`src/rtl/datapath_seq.sv`:
```
// Self-sequencing datapath: register file, A/B operand registers, shifter, ALU,
// C result register and status flags, driven by a fixed five-state micro-sequencer.
module datapath_seq #(
  parameter int W    = 16,
  parameter int NREG = 8,
  localparam int RA  = $clog2(NREG)
) (
  input  logic          clk,
  input  logic          reset,
  input  logic          start,
  output logic          ready,
  input  logic [2:0]    op,
  input  logic [RA-1:0] rd,
  input  logic [RA-1:0] rn,
  input  logic [RA-1:0] rm,
  input  logic [1:0]    shift,
  input  logic [W-1:0]  imm,
  input  logic [W-1:0]  mdata,
  output logic          done,
  output logic [W-1:0]  dp_out,
  output logic [2:0]    status
);

  typedef enum logic [2:0] {
    S_IDLE = 3'd0,
    S_RDA  = 3'd1,
    S_RDB  = 3'd2,
    S_EXEC = 3'd3,
    S_WB   = 3'd4
  } state_t;

  localparam logic [2:0] OP_MOVI = 3'b000;
  localparam logic [2:0] OP_MOV  = 3'b001;
  localparam logic [2:0] OP_ADD  = 3'b010;
  localparam logic [2:0] OP_CMP  = 3'b011;
  localparam logic [2:0] OP_AND  = 3'b100;
  localparam logic [2:0] OP_MVN  = 3'b101;
  localparam logic [2:0] OP_LDM  = 3'b110;
  localparam logic [2:0] OP_ADDI = 3'b111;

  // Current sequencer state; kept as a named signal so checkers can bind to it.
  state_t state;

  // Latched command
  logic [2:0]    cmd_op;
  logic [RA-1:0] cmd_rd;
  logic [RA-1:0] cmd_rn;
  logic [RA-1:0] cmd_rm;
  logic [1:0]    cmd_shift;
  logic [W-1:0]  cmd_imm;

  // Datapath registers
  logic [W-1:0] regs [NREG];
  logic [W-1:0] a_reg;
  logic [W-1:0] b_reg;
  logic [W-1:0] c_reg;
  logic [2:0]   status_reg;
  logic         ready_reg;
  logic         done_reg;

  // Combinational datapath
  logic [W-1:0] rn_data;
  logic [W-1:0] rm_data;
  logic [W-1:0] shift_out;
  logic [W-1:0] sum_as;
  logic [W-1:0] diff_as;
  logic [W-1:0] sum_ai;
  logic [W-1:0] alu_out;
  logic         flag_v;
  logic         flag_n;
  logic         flag_z;

  assign rn_data = regs[cmd_rn];
  assign rm_data = regs[cmd_rm];

  always_comb begin
    shift_out = b_reg;
    case (cmd_shift)
      2'b00: shift_out = b_reg;
      2'b01: shift_out = {b_reg[W-2:0], 1'b0};
      2'b10: shift_out = {1'b0, b_reg[W-1:1]};
      2'b11: shift_out = {b_reg[W-1], b_reg[W-1:1]};
      default: shift_out = b_reg;
    endcase
  end

  // Carry-out of every adder is dropped: arithmetic wraps modulo 2^W.
  assign sum_as  = a_reg + shift_out;
  assign diff_as = a_reg - shift_out;
  assign sum_ai  = a_reg + cmd_imm;

  always_comb begin
    alu_out = '0;
    case (cmd_op)
      OP_MOVI: alu_out = cmd_imm;
      OP_MOV:  alu_out = shift_out;
      OP_ADD:  alu_out = sum_as;
      OP_CMP:  alu_out = diff_as;
      OP_AND:  alu_out = a_reg & shift_out;
      OP_MVN:  alu_out = ~shift_out;
      OP_LDM:  alu_out = mdata;
      OP_ADDI: alu_out = sum_ai;
      default: alu_out = '0;
    endcase
  end

  // Signed overflow of A-S: operand signs differ and the result sign left A's.
  assign flag_z = (diff_as == '0);
  assign flag_n = diff_as[W-1];
  assign flag_v = (a_reg[W-1] != shift_out[W-1]) && (diff_as[W-1] != a_reg[W-1]);

  // Handshake: a command is taken on the rising edge where start && ready;
  // ready is high only in IDLE, start at any other time is dropped, and done
  // pulses for exactly one cycle (WB) per accepted command.
  always_ff @(posedge clk) begin
    if (reset) begin
      state      <= S_IDLE;
      ready_reg  <= 1'b1;
      done_reg   <= 1'b0;
      cmd_op     <= '0;
      cmd_rd     <= '0;
      cmd_rn     <= '0;
      cmd_rm     <= '0;
      cmd_shift  <= '0;
      cmd_imm    <= '0;
      a_reg      <= '0;
      b_reg      <= '0;
      c_reg      <= '0;
      status_reg <= '0;
      for (int i = 0; i < NREG; i++) begin
        regs[i] <= '0;
      end
    end else begin
      case (state)
        S_IDLE: begin
          if (start) begin
            cmd_op    <= op;
            cmd_rd    <= rd;
            cmd_rn    <= rn;
            cmd_rm    <= rm;
            cmd_shift <= shift;
            cmd_imm   <= imm;
            ready_reg <= 1'b0;
            state     <= S_RDA;
          end
        end
        S_RDA: begin
          a_reg <= rn_data;
          state <= S_RDB;
        end
        S_RDB: begin
          b_reg <= rm_data;
          state <= S_EXEC;
        end
        S_EXEC: begin
          c_reg <= alu_out;
          if (cmd_op == OP_CMP) begin
            status_reg <= {flag_v, flag_n, flag_z};
          end
          done_reg <= 1'b1;
          state    <= S_WB;
        end
        S_WB: begin
          if (cmd_op != OP_CMP) begin
            regs[cmd_rd] <= c_reg;
          end
          done_reg  <= 1'b0;
          ready_reg <= 1'b1;
          state     <= S_IDLE;
        end
        default: begin
          done_reg  <= 1'b0;
          ready_reg <= 1'b1;
          state     <= S_IDLE;
        end
      endcase
    end
  end

  assign ready  = ready_reg;
  assign done   = done_reg;
  assign dp_out = c_reg;
  assign status = status_reg;

endmodule
```
`config.mk`:
```
export PLATFORM = ihp-sg13g2
export DESIGN_NAME = datapath_seq
export DESIGN_NICKNAME = d
export VERILOG_FILES = /design/src/rtl/datapath_seq.sv
export SDC_FILE = /design/constraint.sdc
export NUM_CORES = 1
export LEC_CHECK = 0
export ABC_AREA = 1
export BUFFER_PORTS_ARGS = -buffer_cell sg13g2_buf_2
export CORE_AREA = 17 17 260 263
export CTS_CLUSTER_DIAMETER = 100
export DETAILED_ROUTE_END_ITERATION = 10
export DIE_AREA = 0 0 277 280
export GPL_ROUTABILITY_DRIVEN = 0
export REMOVE_ABC_BUFFERS = 1
export SYNTH_ARGS = -nofsm -noshare
export SYNTH_HDL_FRONTEND = slang
export SYNTH_SLANG_ARGS = --single-unit
```
`constraint.sdc`:
```
create_clock -name clk -period 2.7 [get_ports clk]
set_input_delay 0.405 -clock clk [delete_from_list [all_inputs] [get_ports clk]]
set_output_delay 0.405 -clock clk [all_outputs]
set_load 0.02 [all_outputs]
```
# After elaboration in Yosys (flattened, before gate mapping)
# Memory sizes are Yosys's and may differ from the RTL's. A register that Yosys moved wholly into a read port is not among the register bits.
# Index checks and enable logic that the tools add are counted.
[op_classes] addsub=3 eq_ne=18 n_mux=16 n_bitwise=3 n_reduce_logical=11
[ops] op="one-hot mux 16 bit (8 select lines)" n=1
[ops] op="one-hot mux 16 bit (4 select lines)" n=1
[ops] op="adder 16 bit" n=2
[ops] op="AND 16 bit" n=1
[ops] op="zero test 16 bit" n=1
[ops] op="2-to-1 mux 16 bit" n=1
[ops] op="inverter 16 bit" n=1
[ops] op="OR reduction 16 bit" n=1
[ops] op="subtractor 16 bit" n=1
[ops] op="equality test 3 bit (second input constant)" n=5
[ops] op="equality test 3 x 2 -> 1 bit (second input constant)" n=4
[ops] op="one-hot mux 3 bit (4 select lines)" n=1
[ops] op="2-to-1 mux 1 bit" n=8
[ops] op="equality test 3 x 1 -> 1 bit (second input constant)" n=2
[ops] op="zero test 3 bit" n=2
[ops] op="2-to-1 mux 3 bit" n=2
[ops] op="AND reduction 2 bit" n=3
[ops] op="OR reduction 3 bit" n=2
[ops] op="equality test 2 bit (second input constant)" n=2
[ops] op="one-hot mux 1 bit (2 select lines)" n=2
[ops] op="!= test 3 x 2 -> 1 bit (second input constant)" n=1
[ops] op="equality test 2 x 1 -> 1 bit (second input constant)" n=1
[ops] op="zero test 2 bit" n=1
[ops] op="!= test 1 bit" n=2
[ops] op="other kinds (3)" n=3
[totals] reg_bits=54 ramBits=128 output_inout_bits=21 word_cells=63 mem_count=1
[memory_table] name="regs" words=8 width=16 rd=2 rd_clocked_by_memory_dff=2 write_ports=8 line_no="53" text="logic [W-1:0] regs [NREG];"

# Depth between registers and ports, before layout
# Gate-level depths: netlist of run 1.
[logic_depth] word_depth=7 depth_mapped=28 depth_no_buf=28

# Worst setup path after synthesis of run 1
# Ideal clock, no wire load.
[synth_path] path_type="register -> register" from="register cmd_shift[1]" to="register status_reg[0] (netlist: status[0])" setup_time_ns=0.126 arrival_time_ns=1.937 slack_ns=0.636 stages_incl_launch_ff=27 period_less_slack_ns=2.064 path_cell_list="dfrbpq_1 -> buf_8 -> inv_1 -> nand3_1 -> nand3_1 -> buf_8 -> xnor2_1 -> a21oi_2 -> nand2_2 -> nand3_1 -> nand2_2 -> nand2_2 -> nand2_2 -> nand3_1 -> nand2_1 -> nand3_1 -> nand2_2 -> nand3_1 -> nand2_2 -> nand3_1 -> nand2_2 -> nand2_2 -> nand2_1 -> nand2_2 -> inv_2 -> nand3_1 -> a21oi_1"
[synth_between] elab_chain_len=4
[synth_lines] item="start: declaration" line_no="49" text="logic [1:0] cmd_shift;"
[synth_lines] item="start signal: assignment" line_no="141" text="cmd_shift <= shift;"
[synth_lines] item="equality test 2 bit, or another cell as far along" line_no="78" text="case (cmd_shift)"
[synth_lines] item="one-hot mux 16 bit (4 select lines) (*)" line_no="78"
[synth_lines] item="subtractor 16 bit (*)" line_no="89" text="assign diff_as = a_reg - shift_out;"
[synth_lines] item="zero test 16 bit (*)" line_no="108" text="assign flag_z = (diff_as == '0);"
[synth_lines] item="end signal: assignment" line_no="158" text="status_reg <= {flag_v, flag_n, flag_z};"
[synth_lines] item="end: declaration" line_no="57" text="logic [2:0] status_reg;"
# Every way passes the cells marked *; elsewhere a longest branch is shown, timed or not.
# A chain may end at the register's enable or synchronous reset.

# Final worst setup path of run 1
# Same ends and word-level chain as after synthesis.

==> results.md, run 1 <==
* CTS tree: built
* Most common cell after layout, fill and taps aside: o21ai_1
* Fin. Hold Viols at 0
* Drt wl/cell at 27.0 µm
* Placed cell areas at 0.0257 mm²
* Syn Area/Cell at 13.2 µm²
* Fin area at 0.0274 mm²
* FF+latch count, synth at roughly 210
* Initial antenna violation count at 0
* P_leak at roughly 2.1 µW
* Die span in x at around 280 µm
* Post-Syn Area at around 0.023 mm²
* Port Buffer Count at 69
* Ports at 70
* Most used cell, CP: buf_1
* Most frequent cells in the layout: o21ai_1 (336), nand2_1 (283), a21oi_1 (256)
* Hold_buf cts at 0
* Initial Util at 39.7%
* Top_reg_cell synth: dfrbpq_1
* Sink Count at 214
* Status: finished clean
* Vias in the first global route at 12900
* Core area at 0.0586 mm²
* Pin count of the biggest net entering global routing at 9
* Tmin final at 2.51 ns
* Tap cells at 0
* # diodes at 0
* First-pass GRT wire length at between 80000 and 90000 µm
* CTS Buf Count at 33
* Remaining DRCs at 0
* Final WL at 58200 µm
* Fraction of layout instances using a drive strength above 1 at 6.50%
* ANT nets after route at 0
* Reg clk slew, reported paths at 0.03 ns
* H-tree levels at 2
* Fin Setup TNS at 0 ns
* Biggest register: regs
* CP Launch Type: flop
* Max-fanout violation count at 0
* Crit end category: flop
* Max FFs per register at 128
* Die Height at 280 µm
* Via count at 13100
* Final setup viols at 0
* Global route total overflow at 0
* Die area at between 0.07 and 0.08 mm²
* Delay of the slowest cell on the worst path at 0.23 ns
* Final Cycle Share at 92.8%
* Fmax achieved at ~0.40 GHz
* CP max stage cell: dfrbpq_2
* Total of max-cap violations at 0
* Worst Path Required at 2.88 ns
* Slew Viols, Final at 0
* Ys Warns at 1
* Clk Latency, worst-skew pair at 0.31 ns
* Unique masters post-synth at 27
* Sequential share of the synthesized area at about 45%
* Clock root cell: buf_8
* Max Root-Sink Buffers at 3
* Dpl hpwl at 46500 µm
* Syn Inst Count at 1767
* Max FO, Critical Path at 7
* Max-slew headroom at about 69%
* Total track usage at about a tenth
* Initial DRC Count at between 700 and 800
* Nets at between 2000 and 2500
* Worst Path Arrival at 2.68 ns
* # rows at 64
* Pwr/cell area at between 200 and 300 mW/mm²
* Area added between synthesis and finish at 17.7%
* Final setup skew at 0.0101 ns
* Crit Path Category: reg -> reg
* First-pass DRT Iterations at 5
* Peak supply drop at 0.00656 V
* Vias per cell at 6.08
* Hold crit path type: reg -> reg
* Worst-margin pin slew at 0.783 ns
## power by group
| group | switching (µW) | internal, µW |
|---|---|---|
| logic | 673 | 312 |
| registers | 58.2 | 4400 |
| clock network | 959 | 1690 |
## area by class of cell
class,instances,area (µm²)
Tie cell,214,1550
Timing Repair Buffer,245,1930
Inverter,203,1120
Multi-Input combinational cell,1243,10800
Clock buffer,34,1430
Sequential cell,214,10500
Clock inverter,2,16.3
Fill cell,3653,31300
## per-layer routing
layer | GRT usage [%] | wire length (µm) | up-vias
Metal1 | - | - | 6646
Metal2 | 23.0 | 28300 | 6025
Metal3 | 16.5 | 27300 | 424
Metal4 | 0.0225 | 2590 | 9
Metal5 | 0 | 116 | -
## Yosys cell counts, types with 3 or more instances
cell type,n,share of area (%)
o21ai_1,336,13
dfrbpq_1,214,45
nand2_2,18,0.84
buf_1,102,3.2
nand4_1,3,0.14
nand2_1,283,8.8
xor2_1,3,0.19
a22oi_1,6,0.28
inv_1,199,4.7
nor4_1,4,0.19
a21oi_2,4,0.25
nor2_1,114,3.6
nand2b_1,13,0.51
nor3_1,6,0.23
nor2b_1,21,0.82
a221oi_1,21,1.3
nand3_1,136,5.3
xnor2_1,12,0.75
a21oi_1,256,10
inv_2,3,0.094
nor2_2,4,0.19
## path summary, 6_finish.rpt
kind,startpoint,endpoint,slack (ns),cells past startpoint
setup / recovery,cmd_shift[1],status[0],0.19,28
hold / removal,regs[3][4],regs[3][4],0.29,2
setup reg to reg,cmd_shift[1],status[0],0.19,28
hold reg to reg,regs[3][4],regs[3][4],0.29,2
## critical path, delay by kind of cell, from the launching register on
| kind | cells | cell delay (ns) |
|---|---|---|
| AND/OR/NAND/NOR | 12 | 0.91 |
| buffers and inverters | 14 | 1.00 |
| flip-flops | 1 | 0.23 |
| AO/OA/AOI/OAI | 2 | 0.25 |
## metrics by stage
step                      utilization [%]  setup WS (ns)  std cells  hold WS [ns]  total power, µW
after floorplan                         -          0.444       1874         0.263             5100
after global placement               43.9          0.323       2097         0.279             5410
after detailed placement             43.9          0.204       2097         0.281             5430
after CTS                            46.4          0.204       2133         0.274             8070
after global routing                 46.7       -0.00744       2155         0.277             8350
final                                46.7          0.194       2155         0.287             8090
## logic make-up (layout without fill, tap and decap cells)
group                     count (synthesis)  after routing  share of synthesized area [%]
AOI/OAI and AO/OA                       624            624                           25.0
other                                     1            214                         0.0312
DFF                                     214            214                           45.1
xor gates and xnor gates                 15             15                          0.936
buffers and inverters                   309            484                           8.31
and+or+nand+nor                         604            604                           20.7
## timing repair
| item | in CTS | in global routing |
|---|---|---|
| setup buffers | 0 | 22 |
| gates resized for setup | 0 | 4 |
| endpoints found under the setup margin | 0 | 6 |
(Power assumes the default switching activity.)
==> inputs of run 2 (changes only) <==
RECOVER_POWER = 100   (was default)
SLEW_MARGIN = 10   (was default)
==> run 2 against run 1 <==
Global-route usage is the same; highest routed layer unchanged; largest cell class unchanged; first-iteration DRC count shrank 1.6%; die area unchanged; largest power group unchanged; hold slack about the same; sequential power about the same; total power about the same; clock skew decreased by 0.00078 ns; cell area decreased by 0.18%; via count is essentially flat; cell count unchanged.
==> results.md, run 2 (synthesis gave the netlist of run 1 again) <==
* Crit end category: flop
* Gate power share at 12.1%
* Reg clk slew, reported paths at 0.03 ns
* Highest routed layer: Metal5
* Register share of total power at between 50 and 60%
* Setup WS pre-CTS at 0.204 ns
* Switching portion of total power at 20.9%
* Tmin final at 2.53 ns
* Worst Path Required at between 2 and 3 ns
* Fill cells at 3660
* Tap cells at 0
* Initial DRC Count at between 700 and 800
* Die span in x at 277 µm
* Initial antenna violation count at 0
* Slew Viols, Final at 0
* Ports at 70
* Initial Util at 39.7%
* Final setup skew at 0.00935 ns
* CTS tree: built
* ANT nets after route at 0
* CTS Buf Count at 33
* Final Cycle Share at 93.8%
* Reg2reg path depth at 28
* Bufs and invs on worst path at 14
* Worst-margin pin slew at 0.769 ns
* Hold crit path type: reg -> reg
* R2R setup slack at around 0.17 ns
* CP max stage cell: dfrbpq_2
* Worst hold stages at 2
* R2R Path End: status[0]
* Nets at 2203
* Via count at between 10000 and 15000
* # diodes at 0
* Max FO, Critical Path at 7
* Total track usage at 9.72%
* Fmax achieved at 0.395 GHz
* # rows at 64
* Clk Latency, worst-skew pair at 0.31 ns
* Biggest register: regs
* Worst Min Path Start: regs[3][4]
* R2R Path Start: cmd_shift[1]
* Crit Path Category: reg -> reg
* Dpl hpwl at 46500 µm
* Clock root cell: buf_8
* Final WL at 58200 µm
* Final setup viols at 0
* Metal4 wire len at between 2000 and 3000 µm
* Max Root-Sink Buffers at 3
* Area added between synthesis and finish at 17.4%
* Sw Pwr at between 1500 and 2000 µW
* Most used cell, CP: buf_1
* Setup ws final at 0.166 ns
* Vias per cell at 6.08
* Die Height at 280 µm
* Delay of the slowest cell on the worst path at 0.23 ns
* First-pass GRT wire length at 88500 µm
* Global route total overflow at 0
* Metal3 WL at 27200 µm
* Delay-heaviest family, CP: buffers and inverters
* Worst Path Arrival at 2.71 ns
* P_leak at 2.05 µW
* Remaining DRCs at 0
* Fraction of layout instances using a drive strength above 1 at 5.34%
* Total of max-cap violations at 0
* Vias in the first global route at 12900
* Max-slew headroom at between 60% and 70%
* CP Launch Type: flop
* Pwr/cell area at 296 mW/mm²
* H-tree levels at 2
* Die area at 0.0776 mm²
* Max FFs per register at between 100 and 150
* First-pass DRT Iterations at 5
* Port Buffer Count at 69
* Fin. Hold Viols at 0
* WL Metal2 at 28300 µm
* Core area at 0.0586 mm²
* Status: finished clean
* Drt wl/cell at 27.0 µm
* Peak supply drop at between 0.006 and 0.007 V
* Pin count of the biggest net entering global routing at 9
* Tot Pwr at 8090 µW
* Worst Hold Path EP: regs[3][4]
* Max-fanout violation count at 0
* Most frequent cells in the layout: o21ai_1 (336), nand2_1 (285), a21oi_1 (256)
* Most common cell after layout, fill and taps aside: o21ai_1
* Sink Count at roughly 210
* Pint at 6400 µW
* Power share of the clock group at 32.8%
## run 2: cell types whose count changed in the layout (fill, tap and decap cells not counted)
cell / delta
buf_2: -23
nand2_2: -2
buf_1: +23
nand2_1: +2
## run 2: metal layers
metal | vias to the layer above | track usage [%]
Metal1 | 6646 | -
Metal2 | 6007 | 23.0
Metal3 | 424 | 16.5
Metal5 | - | 0
Metal4 | 15 | 0.0225
## run 2: final cells by class
type	count	area [µm²]	area share [%]
multi-input combinational	1243	10800	39.7
tie	214	1550	5.68
inverter	203	1120	4.08
timing repair buffer	245	1890	6.90
clock buffer	34	1430	5.25
clock inverter	2	16.3	0.0598
sequential	214	10500	38.4
## run 2: metrics by stage
step	util (%)	TNS (ns)	std cells	hold slack, ns	cell area, µm²
2_1_floorplan	-	0	1874	0.263	24000
3_3_place_gp	43.9	0	2097	0.279	25700
3_5_place_dp	43.9	0	2097	0.281	25700
4_1_cts	46.4	0	2133	0.274	27200
5_1_grt	46.6	-0.0778	2155	0.277	27300
6_report	46.6	0	2155	0.287	27300
## run 2: worst max path at each step
stage	startpoint	endpoint	cells after the start
2_1_floorplan	cmd_rn[2]	a_reg[11]	6
3_3_place_gp	cmd_shift[1]	status[0]	22
3_5_place_dp	cmd_shift[1]	status[0]	22
4_1_cts	cmd_shift[1]	status[0]	22
5_1_grt	cmd_shift[1]	status[0]	28
6_report	cmd_shift[1]	status[0]	28
## run 2: worst reg2reg max path: cells and delay by family, from the launching register on
family,cells,stage delay [ns]
AO/OA/AOI/OAI,2,0.24
buffers and inverters,14,0.98
AND/OR/NAND/NOR,12,0.95
flip-flops,1,0.23
## run 2: timing repair
action	CTS	global route
setup buffers	0	22
gates resized for setup	0	4
endpoints found under the setup margin	0	6
hold buffers	0	0
## run 2: power by group through the flow
stage	Sequential [µW]	Combinational, µW	Clock (µW)
final	4460	980	2650
after detailed placement	4490	938	0
after global placement	4490	915	0
after CTS	4460	942	2670
after global routing	4460	1100	2790
after floorplan	4500	592	0
